## src/rtl/vga_pkg.sv

```systemverilog
// Shared VGA constants: default 640x480@60 timing, colour widths, pattern
// encodings and the counter-width helper used by the timing generator.
package vga_pkg;

    localparam int DEF_H_ACTIVE = 640;
    localparam int DEF_H_FP     = 16;
    localparam int DEF_H_SYNC   = 96;
    localparam int DEF_H_BP     = 48;
    localparam int DEF_V_ACTIVE = 480;
    localparam int DEF_V_FP     = 10;
    localparam int DEF_V_SYNC   = 2;
    localparam int DEF_V_BP     = 33;

    localparam int DEF_R_W = 3;
    localparam int DEF_G_W = 3;
    localparam int DEF_B_W = 2;

    typedef enum logic [1:0] {
        PAT_PASS    = 2'd0,
        PAT_BARS    = 2'd1,
        PAT_CHECKER = 2'd2,
        PAT_WHITE   = 2'd3
    } pattern_e;

    // Bits needed to hold 0..n-1; never less than one bit.
    function automatic int cnt_width(input int n);
        return (n > 1) ? $clog2(n) : 1;
    endfunction

endpackage

```

## src/rtl/vga_axis_cnt.sv

```systemverilog
// One timing axis: free-running counter that wraps at the axis total, plus
// decode of the sync window and the active (visible) window.
module vga_axis_cnt
    import vga_pkg::*;
#(
    parameter int ACTIVE = DEF_H_ACTIVE,
    parameter int FP     = DEF_H_FP,
    parameter int SYNC   = DEF_H_SYNC,
    parameter int BP     = DEF_H_BP,
    parameter int W      = cnt_width(ACTIVE + FP + SYNC + BP)
) (
    input  logic         clk,
    input  logic         arst_n,
    input  logic         adv,
    output logic [W-1:0] cnt,
    output logic         wrap,
    output logic         sync_act,
    output logic         active
);

    localparam int TOTAL      = ACTIVE + FP + SYNC + BP;
    localparam int SYNC_START = ACTIVE + FP;
    localparam int SYNC_END   = SYNC_START + SYNC;
    localparam logic [W-1:0] LAST = W'(TOTAL - 1);

    generate
        if (ACTIVE < 1 || SYNC < 1 || FP < 0 || BP < 0) begin : g_bad_timing
            $error("vga_axis_cnt: ACTIVE and SYNC must be >= 1, porches >= 0");
        end
    endgenerate

    int cnt_i;

    assign cnt_i    = int'(cnt);
    assign wrap     = (cnt == LAST);
    assign sync_act = (cnt_i >= SYNC_START) && (cnt_i < SYNC_END);
    assign active   = (cnt_i < ACTIVE);

    always_ff @(posedge clk or negedge arst_n) begin
        if (!arst_n) begin
            cnt <= '0;
        end else if (adv) begin
            cnt <= wrap ? '0 : cnt + 1'b1;
        end
    end

endmodule

```

## src/rtl/vga_timing_gen.sv

```systemverilog
// VGA timing generator: h/v counters, registered syncs, data-enable, colour
// and line/frame pulses. Define VGA_TEST_PATTERN_EN to enable built-in patterns.
module vga_timing_gen
    import vga_pkg::*;
#(
    parameter int   H_ACTIVE  = DEF_H_ACTIVE,
    parameter int   H_FP      = DEF_H_FP,
    parameter int   H_SYNC    = DEF_H_SYNC,
    parameter int   H_BP      = DEF_H_BP,
    parameter int   V_ACTIVE  = DEF_V_ACTIVE,
    parameter int   V_FP      = DEF_V_FP,
    parameter int   V_SYNC    = DEF_V_SYNC,
    parameter int   V_BP      = DEF_V_BP,
    parameter logic HSYNC_POL = 1'b0,
    parameter logic VSYNC_POL = 1'b0,
    parameter int   R_W       = DEF_R_W,
    parameter int   G_W       = DEF_G_W,
    parameter int   B_W       = DEF_B_W,
    localparam int  H_TOTAL   = H_ACTIVE + H_FP + H_SYNC + H_BP,
    localparam int  V_TOTAL   = V_ACTIVE + V_FP + V_SYNC + V_BP,
    localparam int  HW        = cnt_width(H_TOTAL),
    localparam int  VW        = cnt_width(V_TOTAL)
) (
    input  logic          app_clk,
    input  logic          app_arst_n,
    input  logic          enable,
    input  logic [1:0]    pattern_sel,
    input  logic [R_W-1:0] pix_r,
    input  logic [G_W-1:0] pix_g,
    input  logic [B_W-1:0] pix_b,
    output logic [HW-1:0] x_pos,
    output logic [VW-1:0] y_pos,
    output logic          hsync,
    output logic          vsync,
    output logic [R_W-1:0] red,
    output logic [G_W-1:0] green,
    output logic [B_W-1:0] blue,
    output logic          de,
    output logic          frame_start,
    output logic          line_start
);

    logic h_wrap, h_sync_act, h_active;
    logic v_wrap_unused, v_sync_act, v_active;

    vga_axis_cnt #(
        .ACTIVE(H_ACTIVE), .FP(H_FP), .SYNC(H_SYNC), .BP(H_BP), .W(HW)
    ) u_h_axis (
        .clk(app_clk), .arst_n(app_arst_n), .adv(enable),
        .cnt(x_pos), .wrap(h_wrap), .sync_act(h_sync_act), .active(h_active)
    );

    // The vertical axis steps only on the last pixel of a line, so both axes
    // return to zero on the same edge at the end of a frame.
    vga_axis_cnt #(
        .ACTIVE(V_ACTIVE), .FP(V_FP), .SYNC(V_SYNC), .BP(V_BP), .W(VW)
    ) u_v_axis (
        .clk(app_clk), .arst_n(app_arst_n), .adv(enable & h_wrap),
        .cnt(y_pos), .wrap(v_wrap_unused), .sync_act(v_sync_act), .active(v_active)
    );

    logic           de_p0, h_zero_p0, v_zero_p0;
    logic [R_W-1:0] col_r_p0;
    logic [G_W-1:0] col_g_p0;
    logic [B_W-1:0] col_b_p0;

    assign de_p0     = h_active & v_active;
    assign h_zero_p0 = (x_pos == '0);
    assign v_zero_p0 = (y_pos == '0);

`ifdef VGA_TEST_PATTERN_EN
    localparam int BAR_W = (H_ACTIVE >= 8) ? H_ACTIVE / 8 : 1;

    int         bar_idx;
    logic [2:0] bar_p0;
    logic       checker_p0;

    assign bar_idx    = int'(x_pos) / BAR_W;
    assign bar_p0     = (bar_idx > 7) ? 3'd7 : 3'(bar_idx);
    assign checker_p0 = ((int'(x_pos) ^ int'(y_pos)) & 8) != 0;
`else
    logic sel_unused;
    assign sel_unused = ^pattern_sel;
`endif

    always_comb begin
        col_r_p0 = pix_r;
        col_g_p0 = pix_g;
        col_b_p0 = pix_b;
`ifdef VGA_TEST_PATTERN_EN
        case (pattern_e'(pattern_sel))
            PAT_BARS: begin
                col_r_p0 = {R_W{bar_p0[2]}};
                col_g_p0 = {G_W{bar_p0[1]}};
                col_b_p0 = {B_W{bar_p0[0]}};
            end
            PAT_CHECKER: begin
                col_r_p0 = {R_W{checker_p0}};
                col_g_p0 = {G_W{checker_p0}};
                col_b_p0 = {B_W{checker_p0}};
            end
            PAT_WHITE: begin
                col_r_p0 = '1;
                col_g_p0 = '1;
                col_b_p0 = '1;
            end
            default: ;
        endcase
`endif
    end

    // p0 -> output registers: everything lags the counters by one clock
    always_ff @(posedge app_clk or negedge app_arst_n) begin
        if (!app_arst_n) begin
            hsync       <= ~HSYNC_POL;
            vsync       <= ~VSYNC_POL;
            de          <= 1'b0;
            red         <= '0;
            green       <= '0;
            blue        <= '0;
            frame_start <= 1'b0;
            line_start  <= 1'b0;
        end else begin
            hsync       <= h_sync_act ? HSYNC_POL : ~HSYNC_POL;
            vsync       <= v_sync_act ? VSYNC_POL : ~VSYNC_POL;
            de          <= de_p0;
            red         <= de_p0 ? col_r_p0 : '0;
            green       <= de_p0 ? col_g_p0 : '0;
            blue        <= de_p0 ? col_b_p0 : '0;
            frame_start <= enable & h_zero_p0 & v_zero_p0;
            line_start  <= enable & h_zero_p0 & v_active;
        end
    end

endmodule

```

## config.mk

```make
export PLATFORM = asap7
export DESIGN_NAME = vga_timing_gen
export DESIGN_NICKNAME = d
export VERILOG_FILES = /design/src/rtl/vga_pkg.sv /design/src/rtl/vga_axis_cnt.sv /design/src/rtl/vga_timing_gen.sv
export SDC_FILE = /design/constraint.sdc
export NUM_CORES = 1
export LEC_CHECK = 0
export ABC_CLOCK_PERIOD_IN_PS = 480
export BUFFER_PORTS_ARGS = -buffer_cell BUFx2_ASAP7_75t_R
export CAP_MARGIN = 20
export CORE_AREA = 3 3 9.8 10
export CORNER = TC
export DETAILED_ROUTE_END_ITERATION = 10
export DIE_AREA = 0 0 12.8 13
export PLACE_DENSITY = 0.81
export SYNTH_ARGS = -nofsm -noshare
export SYNTH_HDL_FRONTEND = slang
export SYNTH_SLANG_ARGS = --single-unit
```

## constraint.sdc

```tcl
# times in ps, capacitances in fF
create_clock -name app_clk -period 480 [get_ports app_clk]
set_input_delay 120 -clock app_clk [delete_from_list [all_inputs] [get_ports app_clk]]
set_output_delay 120 -clock app_clk [all_outputs]
set_load 5 [all_outputs]
```

## asap7_excerpts/config.mk

```make
# Excerpt of asap7/config.mk
# The design's config.mk overrides what is set with ?=.
export DONT_USE_CELLS          = *x1p*_ASAP7* *xp*_ASAP7*
export DONT_USE_CELLS          += SDF* ICG*
export MIN_ROUTING_LAYER       ?= M2
export MIN_CLK_ROUTING_LAYER   ?= M4
export MAX_ROUTING_LAYER       ?= M7
```

## asap7_excerpts/tech.lef

```lef
# Excerpt of asap7/lef/asap7_tech_1x_201209.lef
LAYER M1
  TYPE ROUTING ;
  DIRECTION VERTICAL ;
  PITCH 0.036 ;
  WIDTH 0.018 ;
END M1
LAYER M2
  TYPE ROUTING ;
  DIRECTION HORIZONTAL ;
  WIDTH 0.018 ;
  PITCH 0.045 0.036 ;
END M2
LAYER M3
  TYPE ROUTING ;
  DIRECTION VERTICAL ;
  PITCH 0.036 ;
  WIDTH 0.018 ;
END M3
LAYER M4
  TYPE ROUTING ;
  DIRECTION HORIZONTAL ;
  PITCH 0.048 ;
  WIDTH 0.024 ;
END M4
LAYER M5
  TYPE ROUTING ;
  DIRECTION VERTICAL ;
  PITCH 0.048 ;
  WIDTH 0.024 ;
END M5
LAYER M6
  TYPE ROUTING ;
  DIRECTION HORIZONTAL ;
  PITCH 0.064 ;
  WIDTH 0.032 ;
END M6
LAYER M7
  TYPE ROUTING ;
  DIRECTION VERTICAL ;
  PITCH 0.064 ;
  WIDTH 0.032 ;
  TYPE ROUTING ;
  DIRECTION VERTICAL ;
END M7
# Excerpt of asap7/lef/asap7sc7p5t_28_R_1x_220121a.lef
SITE asap7sc7p5t
  CLASS CORE ;
  SIZE 0.054 BY 0.270 ;
END asap7sc7p5t
```

## asap7_excerpts/setRC.tcl

```tcl
# Excerpt of asap7/setRC.tcl
# kohm/um and fF/um, for estimates until the routed wires are extracted.
set_layer_rc -layer M2 -resistance 4.62311E-02 -capacitance 1.84542E-01
set_layer_rc -layer M3 -resistance 3.63251E-02 -capacitance 1.53955E-01
set_layer_rc -layer M4 -resistance 2.03083E-02 -capacitance 1.89434E-01
set_layer_rc -layer M5 -resistance 1.93005E-02 -capacitance 1.71593E-01
set_layer_rc -layer M6 -resistance 1.18619E-02 -capacitance 1.76146E-01
set_layer_rc -layer M7 -resistance 1.25311E-02 -capacitance 1.47030E-01
set_wire_rc -signal -resistance 3.23151E-02 -capacitance 1.73323E-01
set_wire_rc -clock -resistance 5.13971E-02 -capacitance 1.44549E-01
```

## asap7_excerpts/cells.lib

```liberty
/* Excerpt of the cell library that the flow read, with its values unchanged. It holds, for a
   selection of cell families, the type with the most total area after synthesis of the first run.
   Some cells of the worst setup path after layout of the first run are included. Some of that
   path's arcs have their delay table, with only the index points near the path's slews and loads.
   Further tables are examples, with their first few index points only. All files have the units and
   conditions of the first. Everything else is left out. */
/* asap7/lib/NLDM/asap7sc7p5t_INVBUF_RVT_TT_nldm_220122.lib.gz */
library (asap7sc7p5t_INVBUF_RVT_TT_nldm_211120) {
  delay_model : table_lookup;
  capacitive_load_unit (1,ff);
  leakage_power_unit : "1pW";
  time_unit : "1ps";
  voltage_unit : "1V";
  input_threshold_pct_fall : 50;
  input_threshold_pct_rise : 50;
  nom_temperature : 25;
  nom_voltage : 0.7;
  output_threshold_pct_fall : 50;
  output_threshold_pct_rise : 50;
  slew_lower_threshold_pct_fall : 10;
  slew_lower_threshold_pct_rise : 10;
  slew_upper_threshold_pct_fall : 90;
  slew_upper_threshold_pct_rise : 90;
  operating_conditions (PVT_0P7V_25C) {
    process : 1;
    temperature : 25;
    voltage : 0.7;
  }
  lu_table_template (delay_template_7x7_x1) {
    variable_1 : input_net_transition;
    variable_2 : total_output_net_capacitance;
  }
  cell (BUFx2_ASAP7_75t_R) {
    area : 0.0729;
    pin (Y) {
      direction : output;
      function : "A";
      timing () {
        related_pin : "A";
        timing_sense : positive_unate;
        timing_type : combinational;
        cell_rise (delay_template_7x7_x1) {
          index_1 ("20, 40");
          index_2 ("1.44, 2.88, 5.76");
          values ( \
            "22.2077, 25.515, 31.5351", \
            "27.6291, 31.04, 37.1229" \
          );
        }
      }
    }
    pin (A) {
      direction : input;
      capacitance : 0.534279;
    }
  }
  cell (INVx1_ASAP7_75t_R) {
    area : 0.04374;
    leakage_power () {
      value : 51.1588;
    }
    pin (Y) {
      direction : output;
      function : "!A";
      timing () {
        related_pin : "A";
        timing_sense : negative_unate;
        timing_type : combinational;
        cell_rise (delay_template_7x7_x1) {
          index_1 ("40, 80");
          index_2 ("1.44, 2.88");
          values ( \
            "20.6986, 28.2361", \
            "28.1233, 38.7407" \
          );
        }
      }
    }
    pin (A) {
      direction : input;
      capacitance : 0.619928;
    }
  }
}
/* asap7/lib/NLDM/asap7sc7p5t_SEQ_RVT_TT_nldm_220123.lib */
library (asap7sc7p5t_SEQ_RVT_TT_nldm_220123) {
  lu_table_template (delay_template_7x7) {
    variable_1 : input_net_transition;
    variable_2 : total_output_net_capacitance;
  }
  power_lut_template (passive_power_template_7x1) {
    variable_1 : input_transition_time;
  }
  cell (DFFASRHQNx1_ASAP7_75t_R) {
    area : 0.37908;
    leakage_power () {
      value : 288.555;
    }
    pin (QN) {
      direction : output;
      function : "IQN";
      timing () {
        related_pin : "CLK";
        timing_sense : non_unate;
        timing_type : rising_edge;
        cell_fall (delay_template_7x7) {
          index_1 ("20, 40, 80");
          index_2 ("2.88, 5.76, 11.52");
          values ( \
            "72.3062, 85.7377, 107.359", \
            "77.9739, 91.4094, 113.046", \
            "86.1947, 99.6339, 121.274" \
          );
        }
      }
    }
    pin (CLK) {
      direction : input;
      capacitance : 0.462899;
      internal_power () {
        when : "(!D * !RESETN * !SETN * !QN)";
        rise_power (passive_power_template_7x1) {
          index_1 ("5, 10");
          values ( \
            "0.267014, 0.264108" \
          );
        }
      }
    }
    pin (D) {
      direction : input;
      capacitance : 0.561679;
    }
    pin (RESETN) {
      direction : input;
      capacitance : 0.73979;
    }
    pin (SETN) {
      direction : input;
      capacitance : 1.07945;
    }
    ff (IQN,IQNN) {
      clear : "!SETN";
      clocked_on : "CLK";
      next_state : "!D";
      preset : "!RESETN";
    }
  }
}
/* asap7/lib/NLDM/asap7sc7p5t_SIMPLE_RVT_TT_nldm_211120.lib.gz */
library (asap7sc7p5t_SIMPLE_RVT_TT_nldm_211120) {
  power_lut_template (power_template_7x7_x1) {
    variable_1 : input_transition_time;
    variable_2 : total_output_net_capacitance;
  }
  cell (AND2x2_ASAP7_75t_R) {
    area : 0.08748;
    leakage_power () {
      value : 149.786;
    }
    pin (Y) {
      direction : output;
      function : "(A * B)";
    }
    pin (A) {
      direction : input;
      capacitance : 0.483326;
    }
    pin (B) {
      direction : input;
      capacitance : 0.526322;
    }
  }
  cell (XNOR2x2_ASAP7_75t_R) {
    area : 0.16038;
    leakage_power () {
      value : 236.537;
    }
    pin (Y) {
      direction : output;
      function : "(A * B) + (!A * !B)";
      internal_power () {
        related_pin : "B";
        when : "!A";
        rise_power (power_template_7x7_x1) {
          index_1 ("5, 10, 20");
          index_2 ("1.44, 2.88");
          values ( \
            "0.489691, 0.497529", \
            "0.485732, 0.493245", \
            "0.479902, 0.487415" \
          );
        }
      }
    }
    pin (A) {
      direction : input;
      capacitance : 0.972655;
    }
    pin (B) {
      direction : input;
      capacitance : 0.940348;
    }
  }
}
```

Word level (Yosys, flattened, before mapping)
Index checks and enable logic that the tools add are counted.
W data, S select, Z words.

storage, ports and cells
  output and inout bits = 33
  register bits after elaboration = 33
  input bits = 13
  word-level logic and storage cells = 36

operators by class
  order comparisons = 6
  eq/ne operators = 2
  bitwise logic cells = 5
  reductions and logical operators = 4
  add/subtract/negate cells = 2
  multiplexer cells = 7

operators by type and width
  operator                 number
  $add A10 B1 Y10 const B  2
  $eq A10 B10 Y1 const B   2
  $logic_not A10 Y1        2
  $lt A10 B10 Y1 const B   2
  $lt A10 B9 Y1 const B    2
  $mux W10                 2
  $ge A10 B10 Y1 const B   1
  $ge A10 B9 Y1 const B    1
  $mux W3                  2
  $and A1 B1 Y1            5
  $logic_and A1 B1 Y1      2
  $mux W1                  2
  $mux W2                  1

Depth between registers and ports, before layout
Gate-level depths: netlist of the first run.

  depth in word-level cells = 3
  mapped depth = 6
  depth with buffers taken out = 4

Modules after synthesis
Synthesis of the first run repeated with hierarchy kept, for this count alone.

unflattened totals
  cell total of the unflattened synthesis = 165
  area total of the unflattened synthesis = 24.232 um^2

modules (own cells, without submodules)
  module                    seq. area each (um^2)  cells each  times used  area an instance (um^2)
  vga_axis_cnt at u_v_axis  3.791                  58          1           8.500
  vga_axis_cnt at u_h_axis  3.791                  55          1           8.121
  vga_timing_gen            4.928                  52          1           7.611

Worst setup path after synthesis of the first run
OpenSTA, ideal clock, no wires.

  path type = input-to-reg
  start = input enable
  end = register u_v_axis.cnt[3]
  arrival = 282.9 ps
  setup slack = 188.6 ps
  setup time = 8.5 ps
  stages on the path = 5
  path buffers = 1
  required time = 471.5 ps
  cells stage by stage = INVx1 -> OR5x1 -> BUFx6f -> OR4x1 -> OA211x2

between the ends
  cells in the longest elaborated chain, start to end = 1

RTL lines
  what                  RTL line              RTL
  from (decl)           vga_timing_gen.sv:26  input logic enable,
  $and A1 B1 Y1         vga_timing_gen.sv:58  .clk(app_clk), .arst_n(app_arst_n), .adv(enable & h_wrap),
  to (signal assigned)  vga_axis_cnt.sv:43    cnt <= wrap ? '0 : cnt + 1'b1;
  to (decl)             vga_axis_cnt.sv:15    output logic [W-1:0] cnt,

No other way between the ends.
A chain may end at the register's enable or synchronous reset.

Worst setup path after layout of the first run
  start = register u_h_axis.cnt[6]
  end = output x_pos[6]

RTL lines
  what                    RTL line              RTL
  from (decl)             vga_axis_cnt.sv:15
  from (signal assigned)  vga_axis_cnt.sv:43
  to (decl)               vga_timing_gen.sv:31  output logic [HW-1:0] x_pos,

No word-level cell between the ends.

Cells and area after synthesis of the first run, for the excerpt's cell types
cells by type
  cell              number  area of all instances (um^2)
  DFFASRHQNx1       33      12.510
  XNOR2x2           10      1.604
  INVx1             34      1.487
  AND2x2            12      1.050
  BUFx2             5       0.364
  other types (24)  72      7.538
  all cells         166     24.553

Slew, load and delay along the final worst setup path of the first run
Extracted parasitics: loads include the wires, and delays are computed at the effective capacitance, not at the whole load.

start of the path
  path type = reg-to-output
  clock arrival at the launching flip-flop = 51.9 ps

arcs
  cell         timing arc  edges         input wire delay (ps)  input slew (ps)  fanout  load (fF)  cell delay (ps)
  DFFASRHQNx1  CLK -> QN   rise -> fall  0.0                    32.4             7       7.04       93.9
  INVx1        A -> Y      fall -> rise  0.3                    66.7             3       2.42       32.1
  BUFx2        A -> Y      rise -> rise  0.2                    38.1             1       5.27       35.3

end of the path
  arrival = 214.2 ps
  required time = 360.0 ps
  setup slack = 145.8 ps

==> flow_metrics.tcl, run 1 <==
set metrics [dict create \
    area_delta_synth_final_pct 24.5 \
    nets 253 \
    reg2reg_depth 4 \
    hp-class "in2reg" \
    drc 0 \
    status "finished, final reports clean" \
    initial_core_util_pct 53.9 \
    std_cell_rows 25 \
    grt_max_degree 34 \
    drtAntennaViolNets 0 \
    cts-root-buf "BUFx2" \
    netlist-cell-type-count 29 \
    fillers 264 \
    m3WireLength_um 243 \
    cts_tree "done" \
    reg2reg_slack_ps 168 \
    clk_pin_slew_ps 34 \
    synth.avg_cell_area_um2 0.148 \
    fmax_ghz 2.99 \
    core-area_um2 45.6 \
    worstSetupEndpointType "primary output" \
    port_buffers 43 \
    post-route-util_pct 67.1 \
    setup_ws_ps 146 \
    startpoint_type "register" \
    worstPathArrival_ps 214 \
    multiInputGateArea_um2 9.83 \
    viasPerCell 5.94 \
    setup_tns_ps 0 \
    powerDensity_mw_per_mm2 10800 \
    drt_first_pass_iters 3 \
    worstReg2RegEnd "u_v_axis.cnt[4]$_DFFE_PN0P_" \
    netlist_instances 166 \
    wl_m4_um 67 \
    async_reset_ff_share_pct 100 \
    finalCritPeriodShare_pct 69.6 \
    rsz0062_at_grt "no" \
    avgRoutedWirePerCell_um 1.79 \
    pre_cts_slack_ps 126 \
    hpwl_um 423 \
    grt.total_usage_pct 3.85 \
    ys_ff_latch 33 \
    clock_path_buffers 2 \
    h-tree-depth 2 \
    worst_pin_slew_ps 145 \
    grt_pass1_wl_um 808 \
    synthTopCellsByArea "DFFASRHQNx1, XNOR2x2, INVx1" \
    clk_latency_ps 52 \
    die_width_um 12.8 \
    finalHoldViolations 0 \
    cts_post_setup_buffers_inserted 0 \
    die_y_um 13 \
    fin_worst_skew_ps 5.24 \
    drv_slew 0 \
    place_congestion 0.489 \
    num_vias 1729 \
    total_power_uw 330 \
    crit_end "x_pos[6]" \
    drive_above_1_share_pct 35.3 \
    synth_area_um2 24.6 \
    yosys.area.top_type_share_pct 51.0 \
    clock-sinks 33 \
    slew_headroom_pct 54.8 \
    min_period_ps 334 \
    grt-ovfl-total 0 \
    path_class "reg2out" \
    synth_flop_cell "DFFASRHQNx1" \
    p_leak_nw 19.1 \
    cts_resized 0 \
    ioPinCount 46 \
    dieArea_um2 166 \
    most-common-layout-cells "BUFx2, INVx1, DFFASRHQNx1, TIEHIx1, AND2x2" \
    ys_warn_count 1 \
    crit_path_max_fanout 7 \
    startpoint "u_h_axis.cnt[6]$_DFFE_PN0P_" \
    drt_iter0_drc 48 \
    r2r-start "u_h_axis.cnt[0]$_DFFE_PN0P_" \
    setup_viol 0 \
    register_area_um2 12.5 \
    wl_m2_um 171 \
    wl_um 522 \
    required_ps 360 \
    maxCapViolCount 0 \
    peakVddDrop_v 0.00205 \
    numCtsBuffers 5 \
    grt_pass1_vias 1654 \
    antennaDiodeCount 0 \
    synth_largest_area_cell "DFFASRHQNx1" \
    yosysSeqAreaShare_pct 51.0 \
    cts_hold_buf 0 \
    mostFrequentLayoutCell "BUFx2" \
]
[final cells by class]
type | instances | area share [%]
repair buffers | 43 | 10.3
well taps | 50 | 4.77
clock inverters | 2 | 0.477
tie cells | 33 | 4.72
inverters | 34 | 4.86
flip-flops and latches | 33 | 40.9
multi-input cells | 90 | 32.1
clock buffers | 6 | 1.86
[synthesized netlist by cell type, types with 4 or more instances]
| cell type | count |
|---|---|
| AND2x2 | 12 |
| AND3x1 | 10 |
| AND4x1 | 4 |
| AO21x1 | 4 |
| BUFx2 | 5 |
| DFFASRHQNx1 | 33 |
| INVx1 | 34 |
| NOR2x1 | 5 |
| OR2x2 | 4 |
| OR3x1 | 9 |
| OR4x1 | 7 |
| OR5x1 | 5 |
| XNOR2x2 | 10 |
[sequential cells by signal (all words and copies together), names as in the netlist]
name,count
de,1
line_start,1
red,3
u_h_axis.cnt,10
hsync,1
frame_start,1
u_v_axis.cnt,10
blue,2
green,3
vsync,1
[metal layers]
layer / up-vias / GRT usage, %
M1: 658 / -
M2: 928 / 6.78
M3: 108 / 7.62
M4: 33 / 2.59
M5: 2 / 1.89
M6: 0 / 0
M7: - / 0
[worst min path at each step]
stage,start,end,slack [ps],cells after the start
finish,pix_b[0],blue[0]$_DFF_PN0_,81,2
global route,pix_r[1],red[1]$_DFF_PN0_,75,2
CTS,pix_b[0],blue[0]$_DFF_PN0_,79,2
detailed placement,u_v_axis.cnt[7]$_DFFE_PN0P_,u_v_axis.cnt[7]$_DFFE_PN0P_,82,2
global placement,u_v_axis.cnt[7]$_DFFE_PN0P_,u_v_axis.cnt[7]$_DFFE_PN0P_,82,2
floorplan,u_v_axis.cnt[9]$_DFFE_PN0P_,line_start$_DFF_PN0_,78,1
[cells by family after synthesis]
family | count (synthesis) | share of synthesized area [%]
other | 1 | 0.178
DFF | 33 | 51.0
xor gates and xnor gates | 11 | 7.24
and+or+nand+nor | 66 | 26.8
buffers and inverters | 42 | 8.85
AOI/OAI and AO/OA | 13 | 5.94
[stage by stage]
| step | instances | instance area [um^2] | hold WS [ps] |
|---|---|---|---|
| global placement | 283 | 29.9 | 81.7 |
| finish | 291 | 30.6 | 80.5 |
| CTS | 291 | 30.6 | 78.9 |
| floorplan | 198 | 26.0 | 77.7 |
| global route | 291 | 30.6 | 74.8 |
| detailed placement | 283 | 29.9 | 82.1 |
[report_power, final]
group / leakage, nW / total (mW) / switching [mW] / internal, mW
Sequential: 5.68 / 0.132 / 0.0310 / 0.101
Clock: 0.801 / 0.0499 / 0.0289 / 0.0210
Combinational: 12.6 / 0.149 / 0.0868 / 0.0618
[worst max-delay path, stage by stage (launching register included)]
cell and delay [ps]:
DFFASRHQNx1 94, INVx1 32, BUFx2 35
(Power assumes the default switching activity.)
==> inputs of run 2 (changes only) <==
--- a/config.mk
+++ b/config.mk
@@ -5,14 +5,15 @@
 export SDC_FILE = /design/constraint.sdc
 export NUM_CORES = 1
 export LEC_CHECK = 0
-export ABC_CLOCK_PERIOD_IN_PS = 480
+export ABC_AREA = 1
+export ABC_CLOCK_PERIOD_IN_PS = 280
 export BUFFER_PORTS_ARGS = -buffer_cell BUFx2_ASAP7_75t_R
 export CAP_MARGIN = 20
-export CORE_AREA = 3 3 9.8 10
+export CORE_AREA = 3 3 10.6 10.8
 export CORNER = TC
 export DETAILED_ROUTE_END_ITERATION = 10
-export DIE_AREA = 0 0 12.8 13
-export PLACE_DENSITY = 0.81
+export DIE_AREA = 0 0 13.6 13.8
+export PLACE_DENSITY = 0.76
 export SYNTH_ARGS = -nofsm -noshare
 export SYNTH_HDL_FRONTEND = slang
 export SYNTH_SLANG_ARGS = --single-unit
==> constraint.sdc (replaced) <==
# times in ps, capacitances in fF
create_clock -name app_clk -period 280 [get_ports app_clk]
set_input_delay 70 -clock app_clk [delete_from_list [all_inputs] [get_ports app_clk]]
set_output_delay 70 -clock app_clk [all_outputs]
set_load 5 [all_outputs]
==> run 2 against run 1 <==
Compared with the run above: sequential share of layout area shrank 5.5 points; core utilization down 5.3 points; critical path depth unchanged; register-to-register slack lost 140 ps; sequential cell count is the same; power increased by 28%; worst setup slack lost 140 ps; combinational power up 14%; critical endpoint is now x_pos[7].
==> flow_metrics.tcl, run 2 <==
set metrics [dict create \
    drive_above_1_share_pct 36.0 \
    clk_pin_slew_ps 34 \
    grt_pass1_vias 1720 \
    grt-ovfl-total 0 \
    hp-class "in2async" \
    finalCritPeriodShare_pct 96.8 \
    most-common-layout-cells "BUFx2, DFFASRHQNx1, TIEHIx1" \
    setup_ws_ps 8.93 \
    reg_top3 "u_h_axis.cnt x10, u_v_axis.cnt x10" \
    clock-sinks 33 \
    initial_core_util_pct 48.3 \
    ioPinCount 46 \
    total_power_uw 424 \
    cts_tree "done" \
    netlist-cell-type-count 29 \
    cts_resized 0 \
    viasPerCell 5.50 \
    synth_common_cells "DFFASRHQNx1, INVx1, NAND2x1" \
    numCtsBuffers 5 \
    yosys.area.top_type_share_pct 45.3 \
    yosysSeqAreaShare_pct 45.3 \
    rsz0062_at_grt "no" \
    synth_flop_cell "DFFASRHQNx1" \
    peakVddDrop_v 0.00337 \
    port_buffers 43 \
    drc 0 \
    nets 295 \
    startpoint_type "register" \
    slowest_stage "DFFASRHQNx1" \
    drt_iter0_drc 31 \
    core-area_um2 57.2 \
    crit_path_max_fanout 5 \
    grt.total_usage_pct 3.72 \
    netlist_instances 191 \
    die_width_um 13.6 \
    status "finished, final reports clean" \
    avgRoutedWirePerCell_um 1.65 \
    synth_largest_area_cell "DFFASRHQNx1" \
    async_reset_ff_share_pct 100 \
    h-tree-depth 2 \
    antennaDiodeCount 0 \
    synth.avg_cell_area_um2 0.144 \
    mostFrequentLayoutCell "BUFx2" \
    slew_headroom_pct 70.0 \
    place_congestion 0.514 \
    clk_latency_ps 53 \
    crit_path_cell_trace "INVx1 -> BUFx2" \
    worstPathArrival_ps 201 \
    cp_top_family "flip-flops" \
    required_ps 210 \
    critical-path-max-stage-delay_ps 85 \
    drtAntennaViolNets 0 \
    synth_area_um2 27.6 \
    cts-root-buf "BUFx2" \
    p_leak_nw 27.0 \
    maxCapViolCount 0 \
    worst_pin_slew_ps 95.9 \
    powerDensity_mw_per_mm2 12000 \
    clock_path_buffers 2 \
    r2r-start "u_v_axis.cnt[0]$_DFFE_PN0P_" \
    synthTopCellsByArea "DFFASRHQNx1, NAND2x1, NOR2x2" \
    min_period_ps 271 \
    hpwl_um 470 \
    finalHoldViolations 0 \
    dpl_cell_area_um2 33.8 \
    final_area_um2 35.3 \
    area_delta_synth_final_pct 28.1 \
    fin_worst_skew_ps 4.63 \
    grt_max_degree 22 \
    die_y_um 13.8 \
    startpoint "u_h_axis.cnt[7]$_DFFE_PN0P_" \
    yosysMostFrequentCell "DFFASRHQNx1" \
    drv_slew 0 \
    std_cell_rows 28 \
    ys_ff_latch 33 \
    drt_first_pass_iters 3 \
    num_vias 1865 \
    dieArea_um2 188 \
    ys_warn_count 1 \
    worstSetupEndpointType "primary output" \
    pre_cts_slack_ps 32.0 \
    setup_tns_ps 0 \
    fmax_ghz 3.69 \
    path_class "reg2out" \
    setup_viol 0 \
    grt_pass1_wl_um 894 \
    timing.hold.ws_ps 23.7 \
    wl_um 558 \
    path_buf_inv 2 \
]
==> run 2: stage by stage <==
stage | utilization, % | instances
final | 61.8 | 339
after global routing | 61.8 | 339
after CTS | 60.8 | 332
after detailed placement | 59.1 | 323
after global placement | 59.1 | 323
after floorplan | - | 223
==> run 2: worst paths after layout <==
path,to,cells after the start,slack [ps]
worst max-delay path,x_pos[7],2,9
worst min-delay path,u_h_axis.cnt[5]$_DFFE_PN0P_,1,24
worst max register to register,u_v_axis.cnt[5]$_DFFE_PN0P_,4,29
worst min register to register,u_v_axis.cnt[8]$_DFFE_PN0P_,1,59
max in group asynchronous,u_v_axis.cnt[5]$_DFFE_PN0P_,2,183
min in group app_clk,red[2]$_DFF_PN0_,2,27
==> run 2: where the power goes <==
group          internal (mW)  switching (mW)
registers              0.132          0.0217
logic                 0.0630           0.107
clock network         0.0497          0.0511
==> run 2: logic make-up (layout without fill, tap and decap cells) <==
kind of cell	Yosys count	after routing	share of synthesized area [%]
xor+xnor	9	9	5.34
other cells	1	33	0.159
simple gates	89	89	34.1
flops	33	33	45.3
buf+inv	42	102	7.93
compound gates	17	17	7.08
==> run 2: worst reg2reg max path, stage by stage, from the launching register on <==
cell,delay [ps]
DFFASRHQNx1,91
NOR2x2,30
NAND3x1,35
NOR3x1,37
XOR2x2,41
==> run 2: layer usage <==
layer | vias to the layer above | GRT usage (%) | routed length [um]
M2 | 1006 | 7.23 | 194
M1 | 730 | - | -
M6 | 0 | 0 | 0
M3 | 104 | 7.17 | 264
M5 | 0 | 1.14 | 21
M7 | - | 0 | 0
M4 | 25 | 2.69 | 78
==> run 2: cell type report <==
type | count | area [um^2]
Fill cell | 333 | 21.8
Multi-Input combinational cell | 115 | 12.8
Sequential cell | 33 | 12.5
Timing Repair Buffer | 54 | 4.10
Inverter | 40 | 1.95
Tap cell | 56 | 1.63
Tie cell | 33 | 1.44
Clock buffer | 7 | 0.773
Clock inverter | 1 | 0.0875
==> run 2: what timing repair did <==
item	CTS	global route
endpoints found under the hold margin	0	0
setup buffers	1	7
cloned	0	0
endpoints found under the setup margin	1	4
hold buffers	0	0
==> inputs of run 3 (changes only) <==
--- a/config.mk
+++ b/config.mk
@@ -9,11 +9,13 @@
 export ABC_CLOCK_PERIOD_IN_PS = 280
 export BUFFER_PORTS_ARGS = -buffer_cell BUFx2_ASAP7_75t_R
 export CAP_MARGIN = 20
-export CORE_AREA = 3 3 10.6 10.8
+export CELL_PAD_IN_SITES_DETAIL_PLACEMENT = 1
+export CELL_PAD_IN_SITES_GLOBAL_PLACEMENT = 2
+export CORE_AREA = 3 3 12.3 12.5
 export CORNER = TC
 export DETAILED_ROUTE_END_ITERATION = 10
-export DIE_AREA = 0 0 13.6 13.8
-export PLACE_DENSITY = 0.76
+export DIE_AREA = 0 0 15.3 15.5
+export PLACE_DENSITY_LB_ADDON = 0.1
 export SYNTH_ARGS = -nofsm -noshare
 export SYNTH_HDL_FRONTEND = slang
 export SYNTH_SLANG_ARGS = --single-unit
==> run 3 against run 2 <==
Compared with the run above: via count shrank 2.7%; clock-buffer cell count is the same; critical path depth unchanged.
==> flow_metrics.tcl, run 3 (same netlist as run 2, synthesis figures left out) <==
set metrics [dict create \
    status "finished, final reports clean" \
    finalCritPeriodShare_pct 96.3 \
    initial_core_util_pct 32.5 \
    std_cell_rows 34 \
    fin_worst_skew_ps 5.54 \
    grt_max_degree 26 \
    total_power_uw 425 \
    path_class "reg2out" \
    clk_pin_slew_ps 35 \
    core-area_um2 84.8 \
    required_ps 210 \
    nets 294 \
    die_y_um 15.5 \
    hpwl_um 518 \
    worst_hold_path.endpoint "green[2]$_DFF_PN0_" \
    hp-class "in2reg" \
    crit_path_max_fanout 5 \
    reg_top3 "u_h_axis.cnt x10, u_v_axis.cnt x10" \
    drtAntennaViolNets 0 \
    grt.total_usage_pct 3.27 \
    min_delay_path_depth 2 \
    cts_post_setup_buffers_inserted 1 \
    startpoint_type "register" \
    port_buffers 43 \
    min_period_ps 270 \
    r2r-start "u_v_axis.cnt[0]$_DFFE_PN0P_" \
    clock_path_buffers 2 \
    setup_viol 0 \
    cts_tree "done" \
    mostFrequentLayoutCell "BUFx2" \
    drv_slew 0 \
    most-common-layout-cells "BUFx2, DFFASRHQNx1, TIEHIx1" \
    cts_resized 0 \
    drt_iter0_drc 60 \
    pre_cts_slack_ps 29.4 \
    h-tree-depth 2 \
    place_congestion 0.513 \
    ioPinCount 46 \
    num_vias 1814 \
    cts-root-buf "BUFx2" \
    clk_latency_ps 53 \
    reg2reg_slack_ps 30 \
    drc 0 \
    drt_first_pass_iters 4 \
    grt_pass1_vias 1745 \
    area_delta_synth_final_pct 29.1 \
    numCtsBuffers 5 \
    rsz0062_at_grt "no" \
    maxCapViolCount 0 \
    dieArea_um2 237 \
    viasPerCell 5.18 \
    worstReg2RegEnd "u_v_axis.cnt[5]$_DFFE_PN0P_" \
    fmax_ghz 3.71 \
    slew_headroom_pct 63.9 \
    antennaDiodeCount 0 \
    powerDensity_mw_per_mm2 11900 \
    setup_ws_ps 10.4 \
    die_width_um 15.3 \
    setup_tns_ps 0 \
    grt-ovfl-total 0 \
    worstPathArrival_ps 200 \
    drive_above_1_share_pct 35.8 \
    avgRoutedWirePerCell_um 1.77 \
    clock-sinks 33 \
    worst_pin_slew_ps 115 \
    finalHoldViolations 0 \
    worstHoldStart "pix_g[2]" \
    cts_hold_buf 0 \
    post-route-util_pct 42.0 \
    p_leak_nw 26.8 \
    peakVddDrop_v 0.00290 \
    grt_pass1_wl_um 966 \
    wl_um 621 \
    reg2reg_depth 4 \
    worstSetupEndpointType "primary output" \
]
## run 3: changes by cell type in the layout (fill, tap and decap cells not counted)
cell	previous run	this run
BUFx3	11	10
## run 3: power breakdown
| group | internal [mW] | switching [mW] | leakage, nW |
|---|---|---|---|
| Clock | 0.0497 | 0.0510 | 1.06 |
| Sequential | 0.132 | 0.0221 | 5.64 |
| Combinational | 0.0648 | 0.106 | 20.1 |
## run 3: area by class of cell
type | instances | area (um^2)
flip-flops and latches | 33 | 12.5
clock inverters | 1 | 0.0875
inverters | 40 | 1.95
multi-input cells | 115 | 12.8
clock buffers | 7 | 0.773
well taps | 68 | 1.98
tie cells | 33 | 1.44
fillers | 549 | 49.2
repair buffers | 53 | 4.01
## run 3: critical path, cell delays in order (launching register included)
cell	delay (ps)
DFFASRHQNx1	89
INVx3	24
BUFx2	33
## run 3: worst max path at each step
stage                                start                     endpoint  cells after the start
6_report       u_h_axis.cnt[4]$_DFFE_PN0P_                     x_pos[4]                      2
5_1_grt        u_h_axis.cnt[4]$_DFFE_PN0P_                     x_pos[4]                      2
4_1_cts        u_h_axis.cnt[7]$_DFFE_PN0P_                     x_pos[7]                      2
3_5_place_dp                        enable  u_v_axis.cnt[5]$_DFFE_PN0P_                      6
3_3_place_gp                        enable  u_v_axis.cnt[5]$_DFFE_PN0P_                      6
2_1_floorplan  u_h_axis.cnt[4]$_DFFE_PN0P_  u_v_axis.cnt[5]$_DFFE_PN0P_                      4
## run 3: stage by stage
| stage | cells | area, um^2 | hold WS (ps) |
|---|---|---|---|
| 3_5_place_dp | 337 | 34.3 | 61.5 |
| 6_report | 350 | 35.6 | 25.0 |
| 3_3_place_gp | 337 | 34.3 | 61.7 |
| 5_1_grt | 350 | 35.6 | 19.7 |
| 4_1_cts | 346 | 35.3 | 22.0 |
| 2_1_floorplan | 223 | 29.0 | 43.3 |
## run 3: routing by layer
layer	wire (um)	share of wire, %	vias up	GRT usage (%)
M1	-	-	730	-
M2	247	40	988	6.91
M3	288	46	67	6.17
M4	64	10	29	1.96
M5	20	3.2	0	0.944
M6	0	0	0	0
M7	0	0	-	0
